Note: the PDK is modified. The flow below ran on ASAP7 with modified .lib files, in which the cells' delays, pin capacitances and power were randomly rescaled. The results are therefore not those of the original ASAP7. The other PDK files (.lef, .gds, wire RC) are unchanged.

$ cat config.mk
export PLATFORM = asap7
export DESIGN_NAME = matrix_4x4_serial_out
export DESIGN_NICKNAME = d
export VERILOG_FILES = /design/src/rtl/matrix_4x4_serial_out.sv
export SDC_FILE = /design/constraint.sdc
export NUM_CORES = 1
export LEC_CHECK = 0
export ABC_AREA = 0
export ABC_CLOCK_PERIOD_IN_PS = 270
export BC_NLDM_LIB_FILES = /design/modified/asap7sc7p5t_AO_RVT_FF_nldm_211120.lib /design/modified/asap7sc7p5t_INVBUF_RVT_FF_nldm_220122.lib /design/modified/asap7sc7p5t_OA_RVT_FF_nldm_211120.lib /design/modified/asap7sc7p5t_SIMPLE_RVT_FF_nldm_211120.lib /design/modified/asap7sc7p5t_SEQ_RVT_FF_nldm_220123.lib
export BUFFER_PORTS_ARGS = -buffer_cell BUFx2_ASAP7_75t_R
export CELL_PAD_IN_SITES_DETAIL_PLACEMENT = 1
export CELL_PAD_IN_SITES_GLOBAL_PLACEMENT = 1
export CORE_ASPECT_RATIO = 1.4
export CORE_MARGIN = 3
export CORE_UTILIZATION = 35
export CORNER = BC
export DETAILED_ROUTE_END_ITERATION = 10
export PLACE_DENSITY_LB_ADDON = 0.1
export SLEW_MARGIN = 20
export SYNTH_ARGS = -nofsm -noshare
export SYNTH_HDL_FRONTEND = slang
export SYNTH_SLANG_ARGS = --single-unit
$ cat constraint.sdc
# times in ps, capacitances in fF
create_clock -name clk -period 270 [get_ports clk]
set_clock_uncertainty 20 [all_clocks]
set_input_delay 27 -clock clk [delete_from_list [all_inputs] [get_ports clk]]
set_output_delay 27 -clock clk [all_outputs]
set_load 2 [all_outputs]
$ cat src/rtl/matrix_4x4_serial_out.sv
// Parallel-to-serial output stage: captures a 4x4 result matrix and streams one element per beat.
// Latency 1 cycle from accept to beat 0; beats are held while ready_in is low; no matrix overlap.
module matrix_4x4_serial_out #(
  parameter int W         = 12,
  parameter int ROW_MAJOR = 0
) (
  input  logic                clk,
  input  logic                rst,
  input  logic                valid_in,
  input  logic [3:0][W-1:0]   cC1,
  input  logic [3:0][W-1:0]   cC2,
  input  logic [3:0][W-1:0]   cC3,
  input  logic [3:0][W-1:0]   cC4,
  output logic                ready_out,
  output logic                valid_out,
  output logic [W-1:0]        c_out,
  output logic [3:0]          idx_out,
  output logic                last_out,
  input  logic                ready_in
);

  typedef enum logic {IDLE, STREAM} state_t;

  state_t             state_q, state_d;
  logic [15:0][W-1:0] mat_q, mat_d;
  logic [3:0]         cnt_q, cnt_d;
  logic [W-1:0]       c_q, c_d;
  logic               valid_q, valid_d;
  logic               ready_q, ready_d;
  logic               last_q, last_d;
  logic               hs;

  // Matrix is stored column-major: slot col*4+row.
  function automatic logic [W-1:0] pick(input logic [15:0][W-1:0] m, input logic [3:0] k);
    if (ROW_MAJOR != 0) return m[{k[1:0], k[3:2]}];
    else                return m[k];
  endfunction

  assign hs = valid_q && ready_in;

  always_comb begin
    state_d = state_q;
    mat_d   = mat_q;
    cnt_d   = cnt_q;
    c_d     = c_q;
    valid_d = valid_q;
    ready_d = ready_q;
    last_d  = last_q;
    case (state_q)
      IDLE: begin
        ready_d = 1'b1;
        valid_d = 1'b0;
        if (valid_in && ready_q) begin
          state_d = STREAM;
          mat_d   = {cC4, cC3, cC2, cC1};
          cnt_d   = 4'd0;
          c_d     = cC1[0];
          last_d  = 1'b0;
          ready_d = 1'b0;
          valid_d = 1'b1;
        end
      end
      STREAM: begin
        if (hs) begin
          if (last_q) begin
            state_d = IDLE;
            valid_d = 1'b0;
            ready_d = 1'b1;
            cnt_d   = 4'd0;
            last_d  = 1'b0;
          end else begin
            cnt_d  = cnt_q + 4'd1;
            c_d    = pick(mat_q, cnt_q + 4'd1);
            last_d = (cnt_q == 4'd14);
          end
        end
      end
      default: state_d = IDLE;
    endcase
  end

  always_ff @(posedge clk) begin
    if (rst) begin
      state_q <= IDLE;
      cnt_q   <= 4'd0;
      c_q     <= '0;
      valid_q <= 1'b0;
      ready_q <= 1'b0;
      last_q  <= 1'b0;
    end else begin
      state_q <= state_d;
      cnt_q   <= cnt_d;
      c_q     <= c_d;
      valid_q <= valid_d;
      ready_q <= ready_d;
      last_q  <= last_d;
    end
  end

  // Data store carries no reset; it is only meaningful after an accept.
  always_ff @(posedge clk) begin
    mat_q <= mat_d;
  end

  assign ready_out = ready_q;
  assign valid_out = valid_q;
  assign c_out     = c_q;
  assign idx_out   = cnt_q;
  assign last_out  = last_q;

endmodule

$ cat asap7_excerpts/config.mk
# Some lines of asap7/config.mk
# A value set with ?= is a default, which the design's own settings replace.
export DONT_USE_CELLS          = *x1p*_ASAP7* *xp*_ASAP7*
export DONT_USE_CELLS          += SDF* ICG*
export MIN_ROUTING_LAYER       ?= M2
export MIN_CLK_ROUTING_LAYER   ?= M4
export MAX_ROUTING_LAYER       ?= M7
$ cat asap7_excerpts/tech.lef
# Some lines of asap7/lef/asap7_tech_1x_201209.lef
LAYER M1
  TYPE ROUTING ;
  DIRECTION VERTICAL ;
  PITCH 0.036 ;
  WIDTH 0.018 ;
END M1
LAYER M2
  TYPE ROUTING ;
  DIRECTION HORIZONTAL ;
  WIDTH 0.018 ;
  PITCH 0.045 0.036 ;
END M2
LAYER M3
  TYPE ROUTING ;
  DIRECTION VERTICAL ;
  PITCH 0.036 ;
  WIDTH 0.018 ;
END M3
LAYER M4
  TYPE ROUTING ;
  DIRECTION HORIZONTAL ;
  PITCH 0.048 ;
  WIDTH 0.024 ;
END M4
LAYER M5
  TYPE ROUTING ;
  DIRECTION VERTICAL ;
  PITCH 0.048 ;
  WIDTH 0.024 ;
END M5
LAYER M6
  TYPE ROUTING ;
  DIRECTION HORIZONTAL ;
  PITCH 0.064 ;
  WIDTH 0.032 ;
END M6
LAYER M7
  TYPE ROUTING ;
  DIRECTION VERTICAL ;
  PITCH 0.064 ;
  WIDTH 0.032 ;
  TYPE ROUTING ;
  DIRECTION VERTICAL ;
END M7
# Some lines of asap7/lef/asap7sc7p5t_28_R_1x_220121a.lef
SITE asap7sc7p5t
  CLASS CORE ;
  SIZE 0.054 BY 0.270 ;
END asap7sc7p5t
$ cat asap7_excerpts/setRC.tcl
# Some lines of asap7/setRC.tcl
# Resistance in kohm and capacitance in fF, per um of wire. Final timing uses extracted values instead.
set_layer_rc -layer M2 -resistance 4.62311E-02 -capacitance 1.84542E-01
set_layer_rc -layer M3 -resistance 3.63251E-02 -capacitance 1.53955E-01
set_layer_rc -layer M4 -resistance 2.03083E-02 -capacitance 1.89434E-01
set_layer_rc -layer M5 -resistance 1.93005E-02 -capacitance 1.71593E-01
set_layer_rc -layer M6 -resistance 1.18619E-02 -capacitance 1.76146E-01
set_layer_rc -layer M7 -resistance 1.25311E-02 -capacitance 1.47030E-01
set_wire_rc -signal -resistance 3.23151E-02 -capacitance 1.73323E-01
set_wire_rc -clock -resistance 5.13971E-02 -capacitance 1.44549E-01
$ cat asap7_excerpts/modified/cells.lib
/* modified .lib (not the original values) */
/* An excerpt, not the whole library; the values are the modified ones that the flow read. Cells:
   for some kinds of gate, the type with the most instances after synthesis (run 1). It also covers
   part of the worst setup path after synthesis (run 1). Delay tables are given for some arcs of
   that path, cut to the rows and columns near its slews and loads. Of an arc's conditions, only
   those that set its delay on the path are kept. The other tables are samples, cut to their first
   index points. All files have the units and conditions of the first. Everything else is left out.
   */
/* /design/modified/asap7sc7p5t_AO_RVT_FF_nldm_211120.lib (modified) */
library (asap7sc7p5t_AO_RVT_FF_nldm_211120) {
  delay_model : table_lookup;
  capacitive_load_unit (1,ff);
  leakage_power_unit : "1pW";
  time_unit : "1ps";
  voltage_unit : "1V";
  nom_voltage : 0.77;
  lu_table_template (delay_template_7x7_x1) {
    variable_1 : input_net_transition;
    variable_2 : total_output_net_capacitance;
  }
  power_lut_template (power_template_7x7_x1) {
    variable_1 : input_transition_time;
    variable_2 : total_output_net_capacitance;
  }
  cell (AO21x1_ASAP7_75t_R) {
    area : 0.08748;
    leakage_power () {
      value : 43.468;
    }
    pin (Y) {
      direction : output;
      function : "(A1 * A2) + (B)";
      max_capacitance : 46.08;
      internal_power () {
        related_pin : "B";
        when : "(!A1 * !A2)";
        rise_power (power_template_7x7_x1) {
          index_1 ("5, 10, 20");
          index_2 ("0.72, 1.44");
          values ( \
            "0.0797203, 0.0834707", \
            "0.0758925, 0.0789786", \
            "0.0736512, 0.0764486" \
          );
        }
      }
    }
    pin (A1) {
      direction : input;
      capacitance : 0.74401;
      rise_capacitance : 0.74401;
      fall_capacitance : 0.733916;
    }
    pin (A2) {
      direction : input;
      capacitance : 0.761008;
      rise_capacitance : 0.761008;
      fall_capacitance : 0.760801;
    }
    pin (B) {
      direction : input;
      capacitance : 0.761356;
      rise_capacitance : 0.752182;
      fall_capacitance : 0.761356;
    }
  }
  cell (AO221x1_ASAP7_75t_R) {
    area : 0.1458;
    pin (Y) {
      direction : output;
      function : "(A1 * A2) + (B1 * B2) + (C)";
      max_capacitance : 46.08;
      timing () {
        related_pin : "A2";
        timing_sense : positive_unate;
        timing_type : combinational;
        when : "(A1 * B1 * !B2 * !C)";
        cell_fall (delay_template_7x7_x1) {
          index_1 ("5, 10");
          index_2 ("0.72, 1.44, 2.88");
          values ( \
            "16.6637, 18.6848, 22.0534", \
            "17.4882, 19.521, 22.8869" \
          );
        }
      }
    }
    pin (A1) {
      direction : input;
      capacitance : 0.629278;
      rise_capacitance : 0.620256;
      fall_capacitance : 0.629278;
    }
    pin (A2) {
      direction : input;
      capacitance : 0.588254;
      rise_capacitance : 0.584842;
      fall_capacitance : 0.588254;
    }
    pin (B1) {
      direction : input;
      capacitance : 0.684522;
      rise_capacitance : 0.684505;
      fall_capacitance : 0.684522;
    }
    pin (B2) {
      direction : input;
      capacitance : 0.645103;
      rise_capacitance : 0.645103;
      fall_capacitance : 0.639013;
    }
    pin (C) {
      direction : input;
      capacitance : 0.641294;
      rise_capacitance : 0.632026;
      fall_capacitance : 0.641294;
    }
  }
}
/* /design/modified/asap7sc7p5t_INVBUF_RVT_FF_nldm_220122.lib (modified) */
library (asap7sc7p5t_INVBUF_RVT_FF_nldm_211120) {
  lu_table_template (delay_template_7x7_x1) {
    variable_1 : input_net_transition;
    variable_2 : total_output_net_capacitance;
  }
  cell (BUFx2_ASAP7_75t_R) {
    area : 0.0729;
    leakage_power () {
      value : 38.2706;
    }
    pin (Y) {
      direction : output;
      function : "A";
      max_capacitance : 92.16;
    }
    pin (A) {
      direction : input;
      capacitance : 0.790548;
      rise_capacitance : 0.790548;
      fall_capacitance : 0.790087;
    }
  }
  cell (BUFx3_ASAP7_75t_R) {
    area : 0.08748;
    pin (Y) {
      direction : output;
      function : "A";
      max_capacitance : 92.16;
      timing () {
        related_pin : "A";
        timing_sense : positive_unate;
        timing_type : combinational;
        cell_fall (delay_template_7x7_x1) {
          index_1 ("10, 20");
          index_2 ("2.88, 5.76, 11.52");
          values ( \
            "10.3185, 12.134, 15.3497", \
            "12.3825, 14.2013, 17.4256" \
          );
        }
      }
    }
    pin (A) {
      direction : input;
      capacitance : 0.950113;
      rise_capacitance : 0.949911;
      fall_capacitance : 0.950113;
    }
  }
  cell (INVx1_ASAP7_75t_R) {
    area : 0.04374;
    leakage_power () {
      value : 13.0465;
    }
    pin (Y) {
      direction : output;
      function : "!A";
      max_capacitance : 46.08;
      timing () {
        related_pin : "A";
        timing_sense : negative_unate;
        timing_type : combinational;
        cell_fall (delay_template_7x7_x1) {
          index_1 ("20, 40, 80");
          index_2 ("1.44, 2.88");
          values ( \
            "8.12816, 11.4871", \
            "10.4134, 14.9554", \
            "13.22, 19.2168" \
          );
        }
      }
    }
    pin (A) {
      direction : input;
      capacitance : 0.820459;
      rise_capacitance : 0.820414;
      fall_capacitance : 0.820459;
    }
  }
}
/* /design/modified/asap7sc7p5t_OA_RVT_FF_nldm_211120.lib (modified) */
library (asap7sc7p5t_OA_RVT_FF_nldm_211120) {
  lu_table_template (delay_template_7x7_x1) {
    variable_1 : input_net_transition;
    variable_2 : total_output_net_capacitance;
  }
  cell (OA21x2_ASAP7_75t_R) {
    area : 0.10206;
    leakage_power () {
      value : 52.0929;
    }
    pin (Y) {
      direction : output;
      function : "(A1 * B) + (A2 * B)";
      max_capacitance : 92.16;
    }
    pin (A1) {
      direction : input;
      capacitance : 0.674009;
      rise_capacitance : 0.665031;
      fall_capacitance : 0.674009;
    }
    pin (A2) {
      direction : input;
      capacitance : 0.706854;
      rise_capacitance : 0.706854;
      fall_capacitance : 0.706779;
    }
    pin (B) {
      direction : input;
      capacitance : 0.69359;
      rise_capacitance : 0.69359;
      fall_capacitance : 0.685885;
    }
  }
  cell (OA31x2_ASAP7_75t_R) {
    area : 0.2187;
    pin (Y) {
      direction : output;
      function : "(A1 * B1) + (A2 * B1) + (A3 * B1)";
      max_capacitance : 92.16;
      timing () {
        related_pin : "A3";
        timing_sense : positive_unate;
        timing_type : combinational;
        cell_rise (delay_template_7x7_x1) {
          index_1 ("10, 20");
          index_2 ("1.44, 2.88, 5.76");
          values ( \
            "10.6053, 12.0653, 14.5202", \
            "12.1277, 13.5796, 16.029" \
          );
        }
      }
    }
    pin (A1) {
      direction : input;
      capacitance : 1.06478;
      rise_capacitance : 1.04502;
      fall_capacitance : 1.06478;
    }
    pin (A2) {
      direction : input;
      capacitance : 1.06947;
      rise_capacitance : 1.05213;
      fall_capacitance : 1.06947;
    }
    pin (A3) {
      direction : input;
      capacitance : 1.26297;
      rise_capacitance : 1.26297;
      fall_capacitance : 1.26124;
    }
    pin (B1) {
      direction : input;
      capacitance : 0.606219;
      rise_capacitance : 0.606219;
      fall_capacitance : 0.598018;
    }
  }
}
/* /design/modified/asap7sc7p5t_SIMPLE_RVT_FF_nldm_211120.lib (modified) */
library (asap7sc7p5t_SIMPLE_RVT_FF_nldm_250407) {
  lu_table_template (delay_template_7x7) {
    variable_1 : input_net_transition;
    variable_2 : total_output_net_capacitance;
  }
  power_lut_template (power_template_7x7) {
    variable_1 : input_transition_time;
    variable_2 : total_output_net_capacitance;
  }
  cell (AND2x2_ASAP7_75t_R) {
    area : 0.08748;
    cell_leakage_power : 42.9531;
    leakage_power () {
      value : 42.9531;
    }
    pin (Y) {
      direction : output;
      function : "(A * B)";
      max_capacitance : 92.16;
      timing () {
        related_pin : "A";
        timing_sense : positive_unate;
        timing_type : combinational;
        cell_rise (delay_template_7x7) {
          index_1 ("5, 10");
          index_2 ("1.44, 2.88, 5.76");
          values ( \
            "13.9268, 16.3115, 20.4251", \
            "14.8564, 17.2388, 21.347" \
          );
        }
      }
    }
    pin (A) {
      direction : input;
      capacitance : 0.582493;
      rise_capacitance : 0.582493;
      fall_capacitance : 0.570863;
    }
    pin (B) {
      direction : input;
      capacitance : 0.594321;
      rise_capacitance : 0.593423;
      fall_capacitance : 0.594321;
    }
  }
  cell (NAND2x1_ASAP7_75t_R) {
    area : 0.08748;
    cell_leakage_power : 27.0184;
    leakage_power () {
      value : 27.0184;
    }
    pin (Y) {
      direction : output;
      function : "(!A) + (!B)";
      max_capacitance : 46.08;
      timing () {
        related_pin : "A";
        timing_sense : negative_unate;
        timing_type : combinational;
        cell_rise (delay_template_7x7) {
          index_1 ("5, 10, 20");
          index_2 ("0.72, 1.44");
          values ( \
            "5.9713, 7.51304", \
            "7.23336, 8.78431", \
            "9.46661, 11.312" \
          );
        }
      }
    }
    pin (A) {
      direction : input;
      capacitance : 1.32715;
      rise_capacitance : 1.32715;
      fall_capacitance : 1.28573;
    }
    pin (B) {
      direction : input;
      capacitance : 1.32908;
      rise_capacitance : 1.3271;
      fall_capacitance : 1.32908;
    }
  }
  cell (NOR2x1_ASAP7_75t_R) {
    area : 0.08748;
    cell_leakage_power : 20.1841;
    leakage_power () {
      value : 20.1841;
    }
    pin (Y) {
      direction : output;
      function : "(!A * !B)";
      max_capacitance : 46.08;
      timing () {
        related_pin : "A";
        timing_sense : negative_unate;
        timing_type : combinational;
        cell_rise (delay_template_7x7) {
          index_1 ("5, 10, 20");
          index_2 ("0.72, 1.44");
          values ( \
            "3.84408, 4.91434", \
            "4.53456, 5.63898", \
            "5.42412, 6.74089" \
          );
        }
      }
      internal_power () {
        related_pin : "B";
        rise_power (power_template_7x7) {
          index_1 ("5, 10, 20");
          index_2 ("0.72, 1.44, 2.88");
          values ( \
            "0.559466, 0.572395, 0.582794", \
            "0.545091, 0.555813, 0.569943", \
            "0.542551, 0.547991, 0.557003" \
          );
        }
      }
    }
    pin (A) {
      direction : input;
      capacitance : 1.547;
      rise_capacitance : 1.4949;
      fall_capacitance : 1.547;
    }
    pin (B) {
      direction : input;
      capacitance : 1.56795;
      rise_capacitance : 1.56795;
      fall_capacitance : 1.56517;
    }
  }
  cell (OR3x1_ASAP7_75t_R) {
    area : 0.08748;
    cell_leakage_power : 56.0612;
    leakage_power () {
      value : 56.0612;
    }
    pin (Y) {
      direction : output;
      function : "(A) + (B) + (C)";
      max_capacitance : 46.08;
      timing () {
        related_pin : "A";
        timing_sense : positive_unate;
        timing_type : combinational;
        cell_rise (delay_template_7x7) {
          index_1 ("5, 10, 20");
          index_2 ("0.72, 1.44");
          values ( \
            "6.49059, 7.84297", \
            "7.40493, 8.75901", \
            "8.65384, 10.0274" \
          );
        }
      }
    }
    pin (A) {
      direction : input;
      capacitance : 0.889025;
      rise_capacitance : 0.889025;
      fall_capacitance : 0.887355;
    }
    pin (B) {
      direction : input;
      capacitance : 0.833934;
      rise_capacitance : 0.817986;
      fall_capacitance : 0.833934;
    }
    pin (C) {
      direction : input;
      capacitance : 0.878924;
      rise_capacitance : 0.861102;
      fall_capacitance : 0.878924;
    }
  }
  cell (XNOR2x2_ASAP7_75t_R) {
    area : 0.16038;
    cell_leakage_power : 64.8333;
    leakage_power () {
      value : 64.8333;
    }
    pin (Y) {
      direction : output;
      function : "(A * B) + (!A * !B)";
      max_capacitance : 92.16;
      timing () {
        related_pin : "A";
        timing_sense : non_unate;
        timing_type : combinational;
        cell_rise (delay_template_7x7) {
          index_1 ("5, 10");
          index_2 ("1.44, 2.88");
          values ( \
            "13.8927, 15.4118", \
            "14.6668, 16.1895" \
          );
        }
      }
    }
    pin (A) {
      direction : input;
      capacitance : 1.55843;
      rise_capacitance : 1.5492;
      fall_capacitance : 1.55843;
    }
    pin (B) {
      direction : input;
      capacitance : 1.46065;
      rise_capacitance : 1.46065;
      fall_capacitance : 1.32223;
    }
  }
}
/* /design/modified/asap7sc7p5t_SEQ_RVT_FF_nldm_220123.lib (modified) */
library (asap7sc7p5t_SEQ_RVT_FF_nldm_220123) {
  lu_table_template (delay_template_7x7) {
    variable_1 : input_net_transition;
    variable_2 : total_output_net_capacitance;
  }
  power_lut_template (passive_power_template_7x1) {
    variable_1 : input_transition_time;
  }
  cell (DFFHQNx1_ASAP7_75t_R) {
    area : 0.2916;
    leakage_power () {
      value : 97.9537;
    }
    pin (QN) {
      direction : output;
      function : "IQN";
      max_capacitance : 46.08;
      timing () {
        related_pin : "CLK";
        timing_sense : non_unate;
        timing_type : rising_edge;
        cell_rise (delay_template_7x7) {
          index_1 ("5, 10");
          index_2 ("2.88, 5.76, 11.52");
          values ( \
            "36.153, 43.9021, 57.4666", \
            "37.4614, 45.2279, 58.8036" \
          );
        }
      }
    }
    pin (CLK) {
      direction : input;
      capacitance : 0.574211;
      rise_capacitance : 0.569194;
      fall_capacitance : 0.574211;
      internal_power () {
        when : "(!D * !QN)";
        fall_power (passive_power_template_7x1) {
          index_1 ("5, 10");
          values ( \
            "0.525555, 0.521313" \
          );
        }
      }
    }
    pin (D) {
      direction : input;
      capacitance : 0.683485;
      rise_capacitance : 0.683485;
      fall_capacitance : 0.681182;
    }
    ff (IQN,IQNN) {
      clocked_on : "CLK";
      next_state : "!D";
    }
  }
}
(results with the modified .lib)
== Use of the excerpt's cells after synthesis (run 1) ==
Cells by type
  DFFHQNx1: count 212, area 61.819 µm²
  AO21x1: count 193, area 16.884 µm²
  NOR2x1: count 153, area 13.384 µm²
  OA21x2: count 53, area 5.409 µm²
  BUFx2: count 51, area 3.718 µm²
  AND2x2: count 46, area 4.024 µm²
  NAND2x1: count 44, area 3.849 µm²
  INVx1: count 40, area 1.750 µm²
  AO221x1: count 25, area 3.645 µm²
  BUFx3: count 23, area 2.012 µm²
  OR3x1: count 8, area 0.700 µm²
  OA31x2: count 3, area 0.656 µm²
  XNOR2x2: count 2, area 0.321 µm²
  other types (23): count 138, area 17.773 µm²
  all cells: count 991, area 135.944 µm²

== Worst setup path after synthesis (run 1), arc by arc ==
No wires, ideal clock.
Launch
  kind: register to register
  clock arrival at the launching flip-flop: 0.0 ps
Arc by arc
  DFFHQNx1: arc CLK->QN, transitions rise->rise, slew at the input 0.0 ps, load capacitance 7.05 fF, arc delay 45.6 ps, arrival at the output 45.6 ps
  INVx1: arc A->Y, transitions rise->fall, slew at the input 41.8 ps, load capacitance 2.28 fF, arc delay 13.2 ps, arrival at the output 58.8 ps
  BUFx3: arc A->Y, transitions fall->fall, slew at the input 16.4 ps, load capacitance 8.57 fF, arc delay 15.0 ps, arrival at the output 73.9 ps
  BUFx3: arc A->Y, transitions fall->fall, slew at the input 11.6 ps, load capacitance 6.66 fF, arc delay 13.0 ps, arrival at the output 86.8 ps
  AO21x1: arc A1->Y, transitions fall->fall, slew at the input 9.5 ps, load capacitance 0.59 fF, arc delay 12.0 ps, arrival at the output 98.8 ps
  AO221x1: arc A2->Y, transitions fall->fall, slew at the input 5.3 ps, load capacitance 1.49 fF, arc delay 18.9 ps, arrival at the output 117.7 ps
  AOI21x1: arc B->Y, transitions fall->rise, slew at the input 9.9 ps, load capacitance 1.26 fF, arc delay 8.3 ps, arrival at the output 126.0 ps
  OA31x2: arc A3->Y, transitions rise->rise, slew at the input 10.7 ps, load capacitance 0.71 fF, arc delay 10.0 ps, arrival at the output 135.9 ps
  OA21x2: arc A2->Y, transitions rise->rise, slew at the input 4.1 ps, load capacitance 0.68 fF, arc delay 7.4 ps, arrival at the output 143.3 ps
At the end point
  arrival time: 143.3 ps
  required time: 237.5 ps
  slack: 94.2 ps

(results with the modified .lib)
==> metrics.md, run 1 <==
| Metric | Value |
|---|---|
| Outcome | `finished, violations left` |
| Failing checks | `negative hold slack` |
| Max Fclk | `~4300 MHz` |
| Global Route Usage Sum | `0.0777` |
| Simple logic cell fraction of the synthesized area | `0.178` |
| R2R depth | `7` |
| Average cell area after synthesis | `around 0.14 µm²` |
| Post_cts resized | `0` |
| TritonCTS buffer count | `11` |
| Root buf cell | `BUFx8` |
| Clk buf depth | `3` |
| HP Start | `cC1[11]` |
| Worst VDD drop | `9790 µV` |
| Sequential-to-total area share from yosys stat | `0.455` |
| Die area | `664 µm²` |
| M4 wire len | `494 µm` |
| Final slew viol count | `0` |
| Area of the mapped netlist | `136 µm²` |
| 1st-pass router iterations | `5` |
| Final wirelength | `4960 µm` |
| Largest fanout on the critical path | `30` |
| Post-DP HPWL | `roughly 3400 µm` |
| ANT nets after route | `0` |
| # rows | `85` |
| Final setup TNS | `0 ps` |
| Yosys cell types | `36` |
| Most frequent cells in the layout | `809 x BUFx2, 211 x DFFHQNx1, 193 x AO21x1` |
| R2R Path End | `c_out[11]$_SDFFE_PP0P_` |
| Drt wl/cell | `2.57 µm` |
| Hold/Removal Path Class | `input port to register` |
| Pre-CTS setup slack | `approximately 49 ps` |
| Die X-Extent | `22.7 µm` |
| Sink Count | `between 200 and 250` |
| CP required | `287 ps` |
| Die Ht | `29.3 µm` |
| Clock-pin transition on the worst setup and hold timing paths | `17 ps` |
| M2 WL | `1840 µm` |
| IO Count | `215` |
| Main combinational cell family by area after synthesis | `compound AO/OA/AOI/OAI gates` |
| Via count | `~12,000` |
| Async set or reset register ratio after synthesis | `0` |
| Adder-Cell Fraction of Synth Area | `0` |
| Setup violations, final | `0` |
| Largest net degree at the start of global routing | `72` |
| Layout cell share with drive strength beyond 1 | `0.581` |
| CTS tree | `done` |
| Main flop type after synthesis | `DFFHQNx1` |
| Final min period | `232 ps` |
| Number of global-route vias before repair | `about 10,000` |
| Max Cap Viol | `0` |
| Placer Congestion | `approximately 0.56` |
| Iter 0 DRT Violations | `322` |
| Max-Slew Margin vs Limit | `0.491` |
| Post-DR vias/cell | `approximately 6.4` |
| Residual DRC | `0` |
| Leak Pwr | `60.5 nW` |
| First-pass GRT wire length | `6410 µm` |
| Period Utilization, post-route | `0.858` |
| Worst Setup Slack, final | `roughly 38 ps` |
| Area Overhead vs Synth | `46.8%` |
| Worst EP arrival | `248 ps` |
| # diodes | `0` |
| Worst setup EP type | `register` |
| M3 WL | `2370 µm` |
| Endpoints failing hold | `between 150 and 200` |
| Total power | `3.17 mW` |
| FF-to-FF Start | `idx_out[0]$_SDFFE_PP0P_` |
| Fin nets | `1,950` |
| GRT Residual Overflow | `0` |
| Pwr/cell area | `15,900 nW/µm²` |
| Reg2reg setup slack | `38 ps` |
| Hold depth | `5` |
| Worst hold margin | `-8.43 ps` |
| Xor-xnor portion of the synthesized cell area | `0.00236` |
| Core area | `about 380 µm²` |
| Most common cell after layout, fill and taps aside | `BUFx2` |
| Synth Register Bits | `212` |
| Cells after synthesis | `991` |
| Critical Path Start Type | `register` |
| IO Port Bufs | `214` |
| Syn_nets | `1,187` |
| RSZ-0062 raised after global routing | `false` |
| Hold Path End | `mat_q[11]$_DFFE_PP_` |
| Ys Warns | `1` |
| Util after Layout | `0.523` |
| Starting density of the core | `0.356` |
| FILL cells | `2,847` |
| Post-synthesis compound-gate area fraction | `0.304` |
| Worst-Margin Slew | `163 ps` |
| CP Class | `register to register` |
| H-tree lvl count | `1` |
| Worst-Skew Late Latency | `45 ps` |
-- state kept, by name, summed over array words and instances (netlist names) --
| signal | count |
|---|---|
| c_out | 12 |
| idx_out | 4 |
| last_out | 1 |
| mat_q | 192 |
| ready_out | 1 |
| state_q | 1 |
| valid_out | 1 |
-- worst max-delay path by stage --
stage / slack, ps / endpoint / cells after the start / startpoint
6_report: 38 / c_out[11]$_SDFFE_PP0P_ / 7 / idx_out[0]$_SDFFE_PP0P_
2_1_floorplan: 94 / c_out[7]$_SDFFE_PP0P_ / 8 / idx_out[1]$_SDFFE_PP0P_
3_5_place_dp: 49 / c_out[11]$_SDFFE_PP0P_ / 7 / idx_out[0]$_SDFFE_PP0P_
4_1_cts: 42 / idx_out[2] / 4 / idx_out[2]$_SDFFE_PP0P_
3_3_place_gp: 51 / c_out[11]$_SDFFE_PP0P_ / 7 / idx_out[0]$_SDFFE_PP0P_
5_1_grt: 33 / c_out[11]$_SDFFE_PP0P_ / 7 / idx_out[0]$_SDFFE_PP0P_
-- layout make-up --
type / count / area [µm²] / area share
Tap cell: 170 / 4.96 / 0.0248
Timing Repair Buffer: 829 / 61.3 / 0.307
Inverter: 42 / 1.87 / 0.00935
Sequential cell: 212 / 61.8 / 0.310
Multi-Input combinational cell: 658 / 66.0 / 0.331
Clock inverter: 1 / 0.0729 / 0.000365
Clock buffer: 15 / 3.53 / 0.0177
-- logic make-up (layout without fill, tap and decap cells) --
kind of cell / after synthesis / in the layout
compound gates: 383 / 383
simple gates: 273 / 273
flops: 212 / 212
buf+inv: 121 / 887
xor+xnor: 2 / 2
-- timing repair --
action / 4_1_cts / 5_1_grt
hold buffers: 270 / 323
hold endpoints to repair: 212 / 211
setup buffers: 0 / 0
-- cell usage after synthesis (3+ instances only) --
cell	count	area share
AO22x1	10	0.0097
AO32x1	4	0.0034
OA222x2	11	0.014
AND3x1	13	0.0084
OAI22x1	4	0.0043
BUFx3	23	0.015
NOR2x1	153	0.098
AND2x2	46	0.030
DFFHQNx1	212	0.45
NAND2x1	44	0.028
OAI21x1	9	0.0077
OA211x2	23	0.020
AOI21x1	18	0.015
OA21x2	53	0.040
AO221x1	25	0.027
OR3x1	8	0.0051
AO21x1	193	0.12
OA31x2	3	0.0048
BUFx6f	4	0.0043
BUFx2	51	0.027
INVx1	40	0.013
OA22x2	23	0.025
-- critical path, stage by stage (launching register included) --
cell and delay (ps):
DFFHQNx1 47, BUFx6f 16, NOR3x1 26, NOR2x1 34, OA211x2 26, AOI211x1 8, OR3x1 9, AO32x2 15
-- power by group --
part           total (mW)  internal (mW)  switching (mW)  leakage (nW)
Sequential           1.45           1.18           0.278          21.3
Combinational        1.05          0.530           0.521          37.7
Clock               0.666          0.210           0.455          1.52
Total                3.17           1.92            1.25          60.5
-- metrics by stage --
step                cells  cell area (µm²)
floorplan             991              136
global placement     1318              153
detailed placement   1318              153
CTS                  1604              176
global route         1927              200
finish               1927              200
-- metal layers --
layer	part of all wire	track usage	vias to the layer above
M6	0	0	0
M3	0.48	0.148	534
M7	0	0	-
M1	-	-	4954
M4	0.10	0.0414	131
M5	0.051	0.0279	4
M2	0.37	0.163	6711
(Power assumes the default switching activity.)
==> run 2: changes to the inputs <==
- CORE_UTILIZATION: 35 -> 47
- REMOVE_ABC_BUFFERS: not set -> 1
(results with the modified .lib)
==> run 2 against run 1 <==
  * The flow still finishes with violations (negative hold slack)
  * Register-to-register slack got worse by 12 ps
  * Sequential power about the same
  * Setup slack got worse by 12 ps
  * Global-route usage up 1.8 points
  * Die area is 20% lower
  * First-iteration DRC count decreased by 3.1%
  * Utilization increased by 18 points
  * Clock power is 9.5% higher
  * Sequential share of layout area barely moved
  * Worst hold slack worse by 15 ps
  * Combinational power up 5%
  * Fmax decreased by 4.7%
==> metrics.md, run 2 (synthesis gave the netlist of run 1 again) <==
| Metric | Value |
|---|---|
| Outcome | `finished, violations left (unchanged)` |
| Failing checks | `negative hold slack (unchanged)` |
| Die area | `532 µm² (was 664 µm²)` |
| IO Count | `215 (unchanged)` |
| Period Utilization, post-route | `0.901 (was 0.858)` |
| R2R depth | `7 (unchanged)` |
| Clk buf depth | `3 (unchanged)` |
| Most common cell after layout, fill and taps aside | `BUFx2 (unchanged)` |
| Max-Slew Margin vs Limit | `0.672 (was 0.491)` |
| Crit-path slowest cell | `NOR2x1 (was DFFHQNx1)` |
| Largest fanout on the critical path | `36 (was 30)` |
| Final slew viol count | `0 (unchanged)` |
| Post-DR vias/cell | `7.08 (was 6.40)` |
| Die X-Extent | `20.4 µm (was 22.7 µm)` |
| Fin nets | `1,954 (was 1,950)` |
| Worst EP arrival | `264 ps (was 248 ps)` |
| CP Cell Sequence | `BUFx6f > NOR3x1 > NOR2x1 > OA211x2 > AOI211x1 > OR3x1 > AO32x2 (unchanged)` |
| CP required | `291 ps (was 287 ps)` |
| Register share of total power | `0.442 (was 0.459)` |
| Register area | `61.8 µm² (unchanged)` |
| Max Cap Viol | `0 (unchanged)` |
| Multi-input logic area | `66.0 µm² (unchanged)` |
| Max Fclk | `4110 MHz (was 4320 MHz)` |
| Sink Count | `212 (unchanged)` |
| IO Port Bufs | `214 (unchanged)` |
| GRT Residual Overflow | `0 (unchanged)` |
| Residual DRC | `0 (unchanged)` |
| Root buf cell | `BUFx4 (was BUFx8)` |
| Hold Path End | `mat_q[44]$_DFFE_PP_ (was mat_q[11]$_DFFE_PP_)` |
| RSZ-0062 raised after global routing | `false (unchanged)` |
| Largest net degree at the start of global routing | `53 (was 72)` |
| Global Route Usage Sum | `0.0958 (was 0.0777)` |
| CP Class | `register to register (unchanged)` |
| Post-CTS Hold Fix Bufs | `267 (was 270)` |
| R2R Path End | `c_out[11]$_SDFFE_PP0P_ (unchanged)` |
| Top reg by flops | `mat_q (unchanged)` |
| Worst VDD drop | `5330 µV (was 9790 µV)` |
| Hold depth | `3 (was 5)` |
| First-pass GRT wire length | `6370 µm (was 6410 µm)` |
| TritonCTS buffer count | `20 (was 11)` |
| Clock-pin transition on the worst setup and hold timing paths | `12 ps (was 17 ps)` |
| Placed insts | `1,295 (was 1,318)` |
| # rows | `73 (was 85)` |
| H-tree lvl count | `1 (unchanged)` |
| Final min period | `243 ps (was 232 ps)` |
| Worst hold margin | `-23.8 ps (was -8.43 ps)` |
| Finished Layout Cells | `1,913 (was 1,927)` |
| Via count | `13,539 (was 12,334)` |
| Die Ht | `26.1 µm (was 29.3 µm)` |
| Placer Congestion | `0.560 (about the same)` |
| FILL cells | `2,384 (was 2,847)` |
| Post-CTS setup buffer count | `0 (unchanged)` |
| Post-DP HPWL | `2870 µm (was 3370 µm)` |
| Reg2reg setup slack | `27 ps (was 38 ps)` |
| Sw power | `1.31 mW (was 1.25 mW)` |
| Combinational Power Share | `0.336 (was 0.331)` |
| HP Start | `cC1[44] (was cC1[11])` |
| Sw frac | `0.399 (was 0.395)` |
| Iter 0 DRT Violations | `312 (was 322)` |
| 1st-pass router iterations | `4 (was 5)` |
| Power Internal | `1.97 mW (was 1.92 mW)` |
| Starting density of the core | `0.482 (was 0.356)` |
| Total power | `3.27 mW (was 3.17 mW)` |
| Worst setup EP type | `register (unchanged)` |
| # diodes | `0 (unchanged)` |
| Slowest stage delay, CP | `41 ps (was 47 ps)` |
| Post_cts resized | `0 (unchanged)` |
| Core area | `282 µm² (was 382 µm²)` |
| Setup violations, final | `0 (unchanged)` |
| Layout cell share with drive strength beyond 1 | `0.583 (was 0.581)` |
| Drt wl/cell | `3.02 µm (was 2.57 µm)` |
| Clk pwr share | `0.223 (was 0.210)` |
| Worst-Margin Slew | `105 ps (was 163 ps)` |
| Leak Pwr | `60.6 nW (was 60.5 nW)` |
| Number of global-route vias before repair | `11,064 (was 10,499)` |
| Pwr/cell area | `16,400 nW/µm² (was 15,900 nW/µm²)` |
| FF-to-FF Start | `idx_out[0]$_SDFFE_PP0P_ (unchanged)` |
| ANT nets after route | `0 (unchanged)` |
| Final wirelength | `5770 µm (was 4960 µm)` |
| Worst-Skew Late Latency | `51 ps (was 45 ps)` |
| Most frequent cells in the layout | `805 x BUFx2, 211 x DFFHQNx1, 193 x AO21x1 (was 809 x BUFx2, 211 x DFFHQNx1, 193 x AO21x1)` |
| Critical Path Start Type | `register (unchanged)` |
| Hold/Removal Path Class | `input port to register (unchanged)` |
| Max reg flops | `192 (unchanged)` |
| Endpoints failing hold | `181 (was 167)` |
| Area Overhead vs Synth | `46.8% (about the same)` |
| CTS tree | `done (unchanged)` |
run 2: changes by cell type in the layout (fill, tap and decap cells not counted), sizes merged:
cell  previous run  this run
BUF            844       855
INV             43        42
run 2: cell type report:
| type | instances | area share |
|---|---|---|
| multi-input combinational | 658 | 0.331 |
| sequential | 212 | 0.310 |
| tap | 146 | 0.0213 |
| clock buffer | 31 | 0.0237 |
| inverter | 42 | 0.00935 |
| timing repair buffer | 824 | 0.305 |
run 2: how the worst max path moves through the flow:
stage,startpoint,end,slack (ps)
floorplan,state_q$_SDFF_PP0_,mat_q[17]$_DFFE_PP_,-777
global placement,idx_out[2]$_SDFFE_PP0P_,c_out[11]$_SDFFE_PP0P_,58
detailed placement,idx_out[2]$_SDFFE_PP0P_,c_out[11]$_SDFFE_PP0P_,56
CTS,idx_out[2]$_SDFFE_PP0P_,idx_out[2],43
global route,idx_out[0]$_SDFFE_PP0P_,c_out[11]$_SDFFE_PP0P_,31
finish,idx_out[0]$_SDFFE_PP0P_,c_out[11]$_SDFFE_PP0P_,27
run 2: worst max-delay path, delay by kind of cell (launching register included):
family / cells / cell delay, ps
AND/OR/NAND/NOR: 3 / 84
AO/OA/AOI/OAI: 3 / 52
flip-flops: 1 / 33
buffers and inverters: 1 / 12
run 2: layer usage:
metal  global-route usage  wire, µm  up-vias
M7                      0         0        -
M4                 0.0490       682      188
M1                      -         -     4968
M6                      0         0        0
M2                  0.185      1760     7393
M5                 0.0418       298        0
M3                  0.193      3030      990
run 2: through the flow:
stage | utilization | instance area, µm² | worst slack (ps) | TNS [ps]
5_1_grt | 0.707 | 200 | 30.9 | 0
4_1_cts | 0.625 | 176 | 42.8 | 0
6_report | 0.707 | 200 | 26.8 | 0
2_1_floorplan | - | 130 | -777 | -120297
3_5_place_dp | 0.539 | 152 | 55.9 | 0
3_3_place_gp | 0.539 | 152 | 57.6 | 0
run 2: power by group through the flow:
| stage | registers, mW | logic (mW) | clock network, mW |
|---|---|---|---|
| after floorplan | 1.42 | 0.734 | 0 |
| after global placement | 1.45 | 0.714 | 0 |
| after detailed placement | 1.45 | 0.725 | 0 |
| after CTS | 1.43 | 0.866 | 0.710 |
| after global routing | 1.45 | 1.14 | 0.753 |
| final | 1.45 | 1.10 | 0.729 |
==> run 3: changes to the inputs <==
- CELL_PAD_IN_SITES_DETAIL_PLACEMENT: 1 -> not set
- CELL_PAD_IN_SITES_GLOBAL_PLACEMENT: 1 -> not set
- CORE_ASPECT_RATIO: 1.4 -> 1.2
- CORE_UTILIZATION: 47 -> 60
- PLACE_DENSITY: not set -> 0.87
- PLACE_DENSITY_LB_ADDON: 0.1 -> not set
(results with the modified .lib)
==> run 3 against run 2 <==
  * The flow still finishes with violations (negative hold slack)
  * Utilization increased by 19 points
  * Clock power increased by 8.4%
  * Critical path depth decreased by 3
  * Via count increased by 2.5%
  * Sequential power about the same
  * Routed wire length decreased by 10%
  * Power increased by 1.6%
  * Fmax decreased by 1.4%
  * Setup slack got worse by 3.4 ps
  * Register-to-register slack improved by 27 ps
  * Critical path type is now register to output port
  * Largest power group unchanged
==> metrics.md, run 3 (synthesis gave the netlist of run 1 again) <==
| Metric | Value |
|---|---|
| CTS tree | `done (unchanged)` |
| # rows | `60 (was 73)` |
| Final slew viol count | `0 (unchanged)` |
| Global Route Usage Sum | `0.105 (was 0.0958)` |
| Iter 0 DRT Violations | `356 (was 312)` |
| Most common cell after layout, fill and taps aside | `BUFx2 (unchanged)` |
| Endpoints failing hold | `179 (was 181)` |
| Failing checks | `negative hold slack (unchanged)` |
| First-pass GRT wire length | `5940 µm (was 6370 µm)` |
| Finished Layout Cells | `1,886 (was 1,913)` |
| # diodes | `0 (unchanged)` |
| Clock-pin transition on the worst setup and hold timing paths | `11 ps (was 12 ps)` |
| M2 WL | `1400 µm (was 1760 µm)` |
| Top reg by flops | `mat_q (unchanged)` |
| Clk buf depth | `3 (unchanged)` |
| H-tree lvl count | `1 (unchanged)` |
| CP Cell Sequence | `BUFx3 > INVx1 > BUFx3 > BUFx2 (was BUFx6f > NOR3x1 > NOR2x1 > OA211x2 > AOI211x1 > OR3x1 > AO32x2)` |
| Worst-Skew Late Latency | `51 ps (about the same)` |
| RSZ-0062 raised after global routing | `false (unchanged)` |
| Die Ht | `22.5 µm (was 26.1 µm)` |
| Placer Congestion | `0.569 (was 0.560)` |
| Cell Area, Placed | `151 µm² (was 152 µm²)` |
| Final min period | `247 ps (was 243 ps)` |
| Post-DR vias/cell | `7.36 (was 7.08)` |
| Worst VDD drop | `6650 µV (was 5330 µV)` |
| GRT Residual Overflow | `0 (unchanged)` |
| Post-DP HPWL | `2760 µm (was 2870 µm)` |
| IO Port Bufs | `214 (unchanged)` |
| Core area | `222 µm² (was 282 µm²)` |
| Max Cap Viol | `0 (unchanged)` |
| Slowest stage delay, CP | `56 ps (was 41 ps)` |
| Period Utilization, post-route | `0.913 (was 0.901)` |
| Max Fclk | `4060 MHz (was 4110 MHz)` |
| Worst EP arrival | `200 ps (was 264 ps)` |
| Die area | `444 µm² (was 532 µm²)` |
| Hold/Removal Path Class | `input port to register (unchanged)` |
| Worst hold margin | `-21.7 ps (was -23.8 ps)` |
| Placed insts | `1,271 (was 1,295)` |
| Pwr/cell area | `16,700 nW/µm² (was 16,400 nW/µm²)` |
| Setup violations, final | `0 (unchanged)` |
| TritonCTS buffer count | `20 (unchanged)` |
| Leak Pwr | `61.0 nW (was 60.6 nW)` |
| Root buf cell | `BUFx4 (unchanged)` |
| Most frequent cells in the layout | `796 x BUFx2, 212 x DFFHQNx1, 193 x AO21x1 (was 805 x BUFx2, 211 x DFFHQNx1, 193 x AO21x1)` |
| Sink Count | `212 (unchanged)` |
| M4 wire len | `781 µm (was 682 µm)` |
| Critical Path Start Type | `register (unchanged)` |
| Crit-path slowest cell | `DFFHQNx1 (was NOR2x1)` |
| Max-Slew Margin vs Limit | `0.670 (was 0.672)` |
| IO Count | `215 (unchanged)` |
| Post_cts resized | `0 (unchanged)` |
| Final wirelength | `5170 µm (was 5770 µm)` |
| Worst setup EP type | `output port (was register)` |
| Util after Layout | `0.897 (was 0.707)` |
| Area Overhead vs Synth | `46.6% (was 46.8%)` |
| ANT nets after route | `0 (unchanged)` |
| Max reg flops | `192 (unchanged)` |
| CP required | `223 ps (was 291 ps)` |
| 1st-pass router iterations | `5 (was 4)` |
| M3 WL | `2620 µm (was 3030 µm)` |
| Starting density of the core | `0.612 (was 0.482)` |
| Number of global-route vias before repair | `10,792 (was 11,064)` |
| Fin nets | `1,949 (was 1,954)` |
| Largest net degree at the start of global routing | `49 (was 53)` |
| Post-route design area | `199 µm² (was 200 µm²)` |
| CP most frequent cell | `BUFx3` |
| Layout cell share with drive strength beyond 1 | `0.582 (was 0.583)` |
| Via count | `13,881 (was 13,539)` |
| Residual DRC | `0 (unchanged)` |
| Drt wl/cell | `2.74 µm (was 3.02 µm)` |
| Largest fanout on the critical path | `13 (was 36)` |
| Outcome | `finished, violations left (unchanged)` |
| Die X-Extent | `19.7 µm (was 20.4 µm)` |
| CP Class | `register to output port (was register to register)` |
| Worst-Margin Slew | `106 ps (was 105 ps)` |
[run 3: report_power, final]
| part | leakage, nW | internal (mW) | switching [mW] | total, mW |
|---|---|---|---|---|
| registers | 21.3 | 1.18 | 0.267 | 1.45 |
| clock network | 2.16 | 0.308 | 0.483 | 0.790 |
| logic | 37.5 | 0.528 | 0.560 | 1.09 |
| total | 61.0 | 2.02 | 1.31 | 3.33 |
[run 3: through the flow]
step | power [mW] | TNS (ps) | hold WS, ps | setup slack (ps)
3_5_place_dp | 2.17 | 0 | 10.9 | 67.6
5_1_grt | 3.38 | 0 | -22.3 | 21.9
3_3_place_gp | 2.16 | 0 | 10.1 | 73.3
2_1_floorplan | 2.15 | -120297 | 2.30 | -777
6_report | 3.33 | 0 | -21.7 | 23.4
4_1_cts | 3.06 | 0 | -33.3 | 35.2
[run 3: what timing repair did]
item,CTS,global route
hold buffers,264,316
setup buffers,0,0
endpoints found under the hold margin,212,211
[run 3: final cells by class]
cell class                      count  area, µm²
Clock inverter                      1     0.0729
Multi-Input combinational cell    658       66.0
Clock buffer                       34       5.61
Timing Repair Buffer              819       60.5
Inverter                           42       1.87
Tap cell                          120       3.50
Sequential cell                   212       61.8
Fill cell                         670       22.9
[run 3: critical path: cells and delay by family (launching register included)]
kind                   cells  cell delay, ps
buffers and inverters      4              89
flip-flops                 1              56
[run 3: final timing paths]
kind,start,end,slack (ps),cells past startpoint
setup / recovery,idx_out[2]$_SDFFE_PP0P_,idx_out[2],23,4
hold / removal,cC2[43],mat_q[91]$_DFFE_PP_,-22,3
hold reg to reg,c_out[8]$_SDFFE_PP0P_,c_out[8]$_SDFFE_PP0P_,16,2
setup reg to reg,state_q$_SDFF_PP0_,mat_q[150]$_DFFE_PP_,53,7
[run 3: routing by layer]
metal  share of wire  GRT usage
M2              0.27      0.199
M7                 0          0
M4              0.15     0.0496
M5             0.072     0.0606
M6           0.00039          0
M3              0.51      0.208
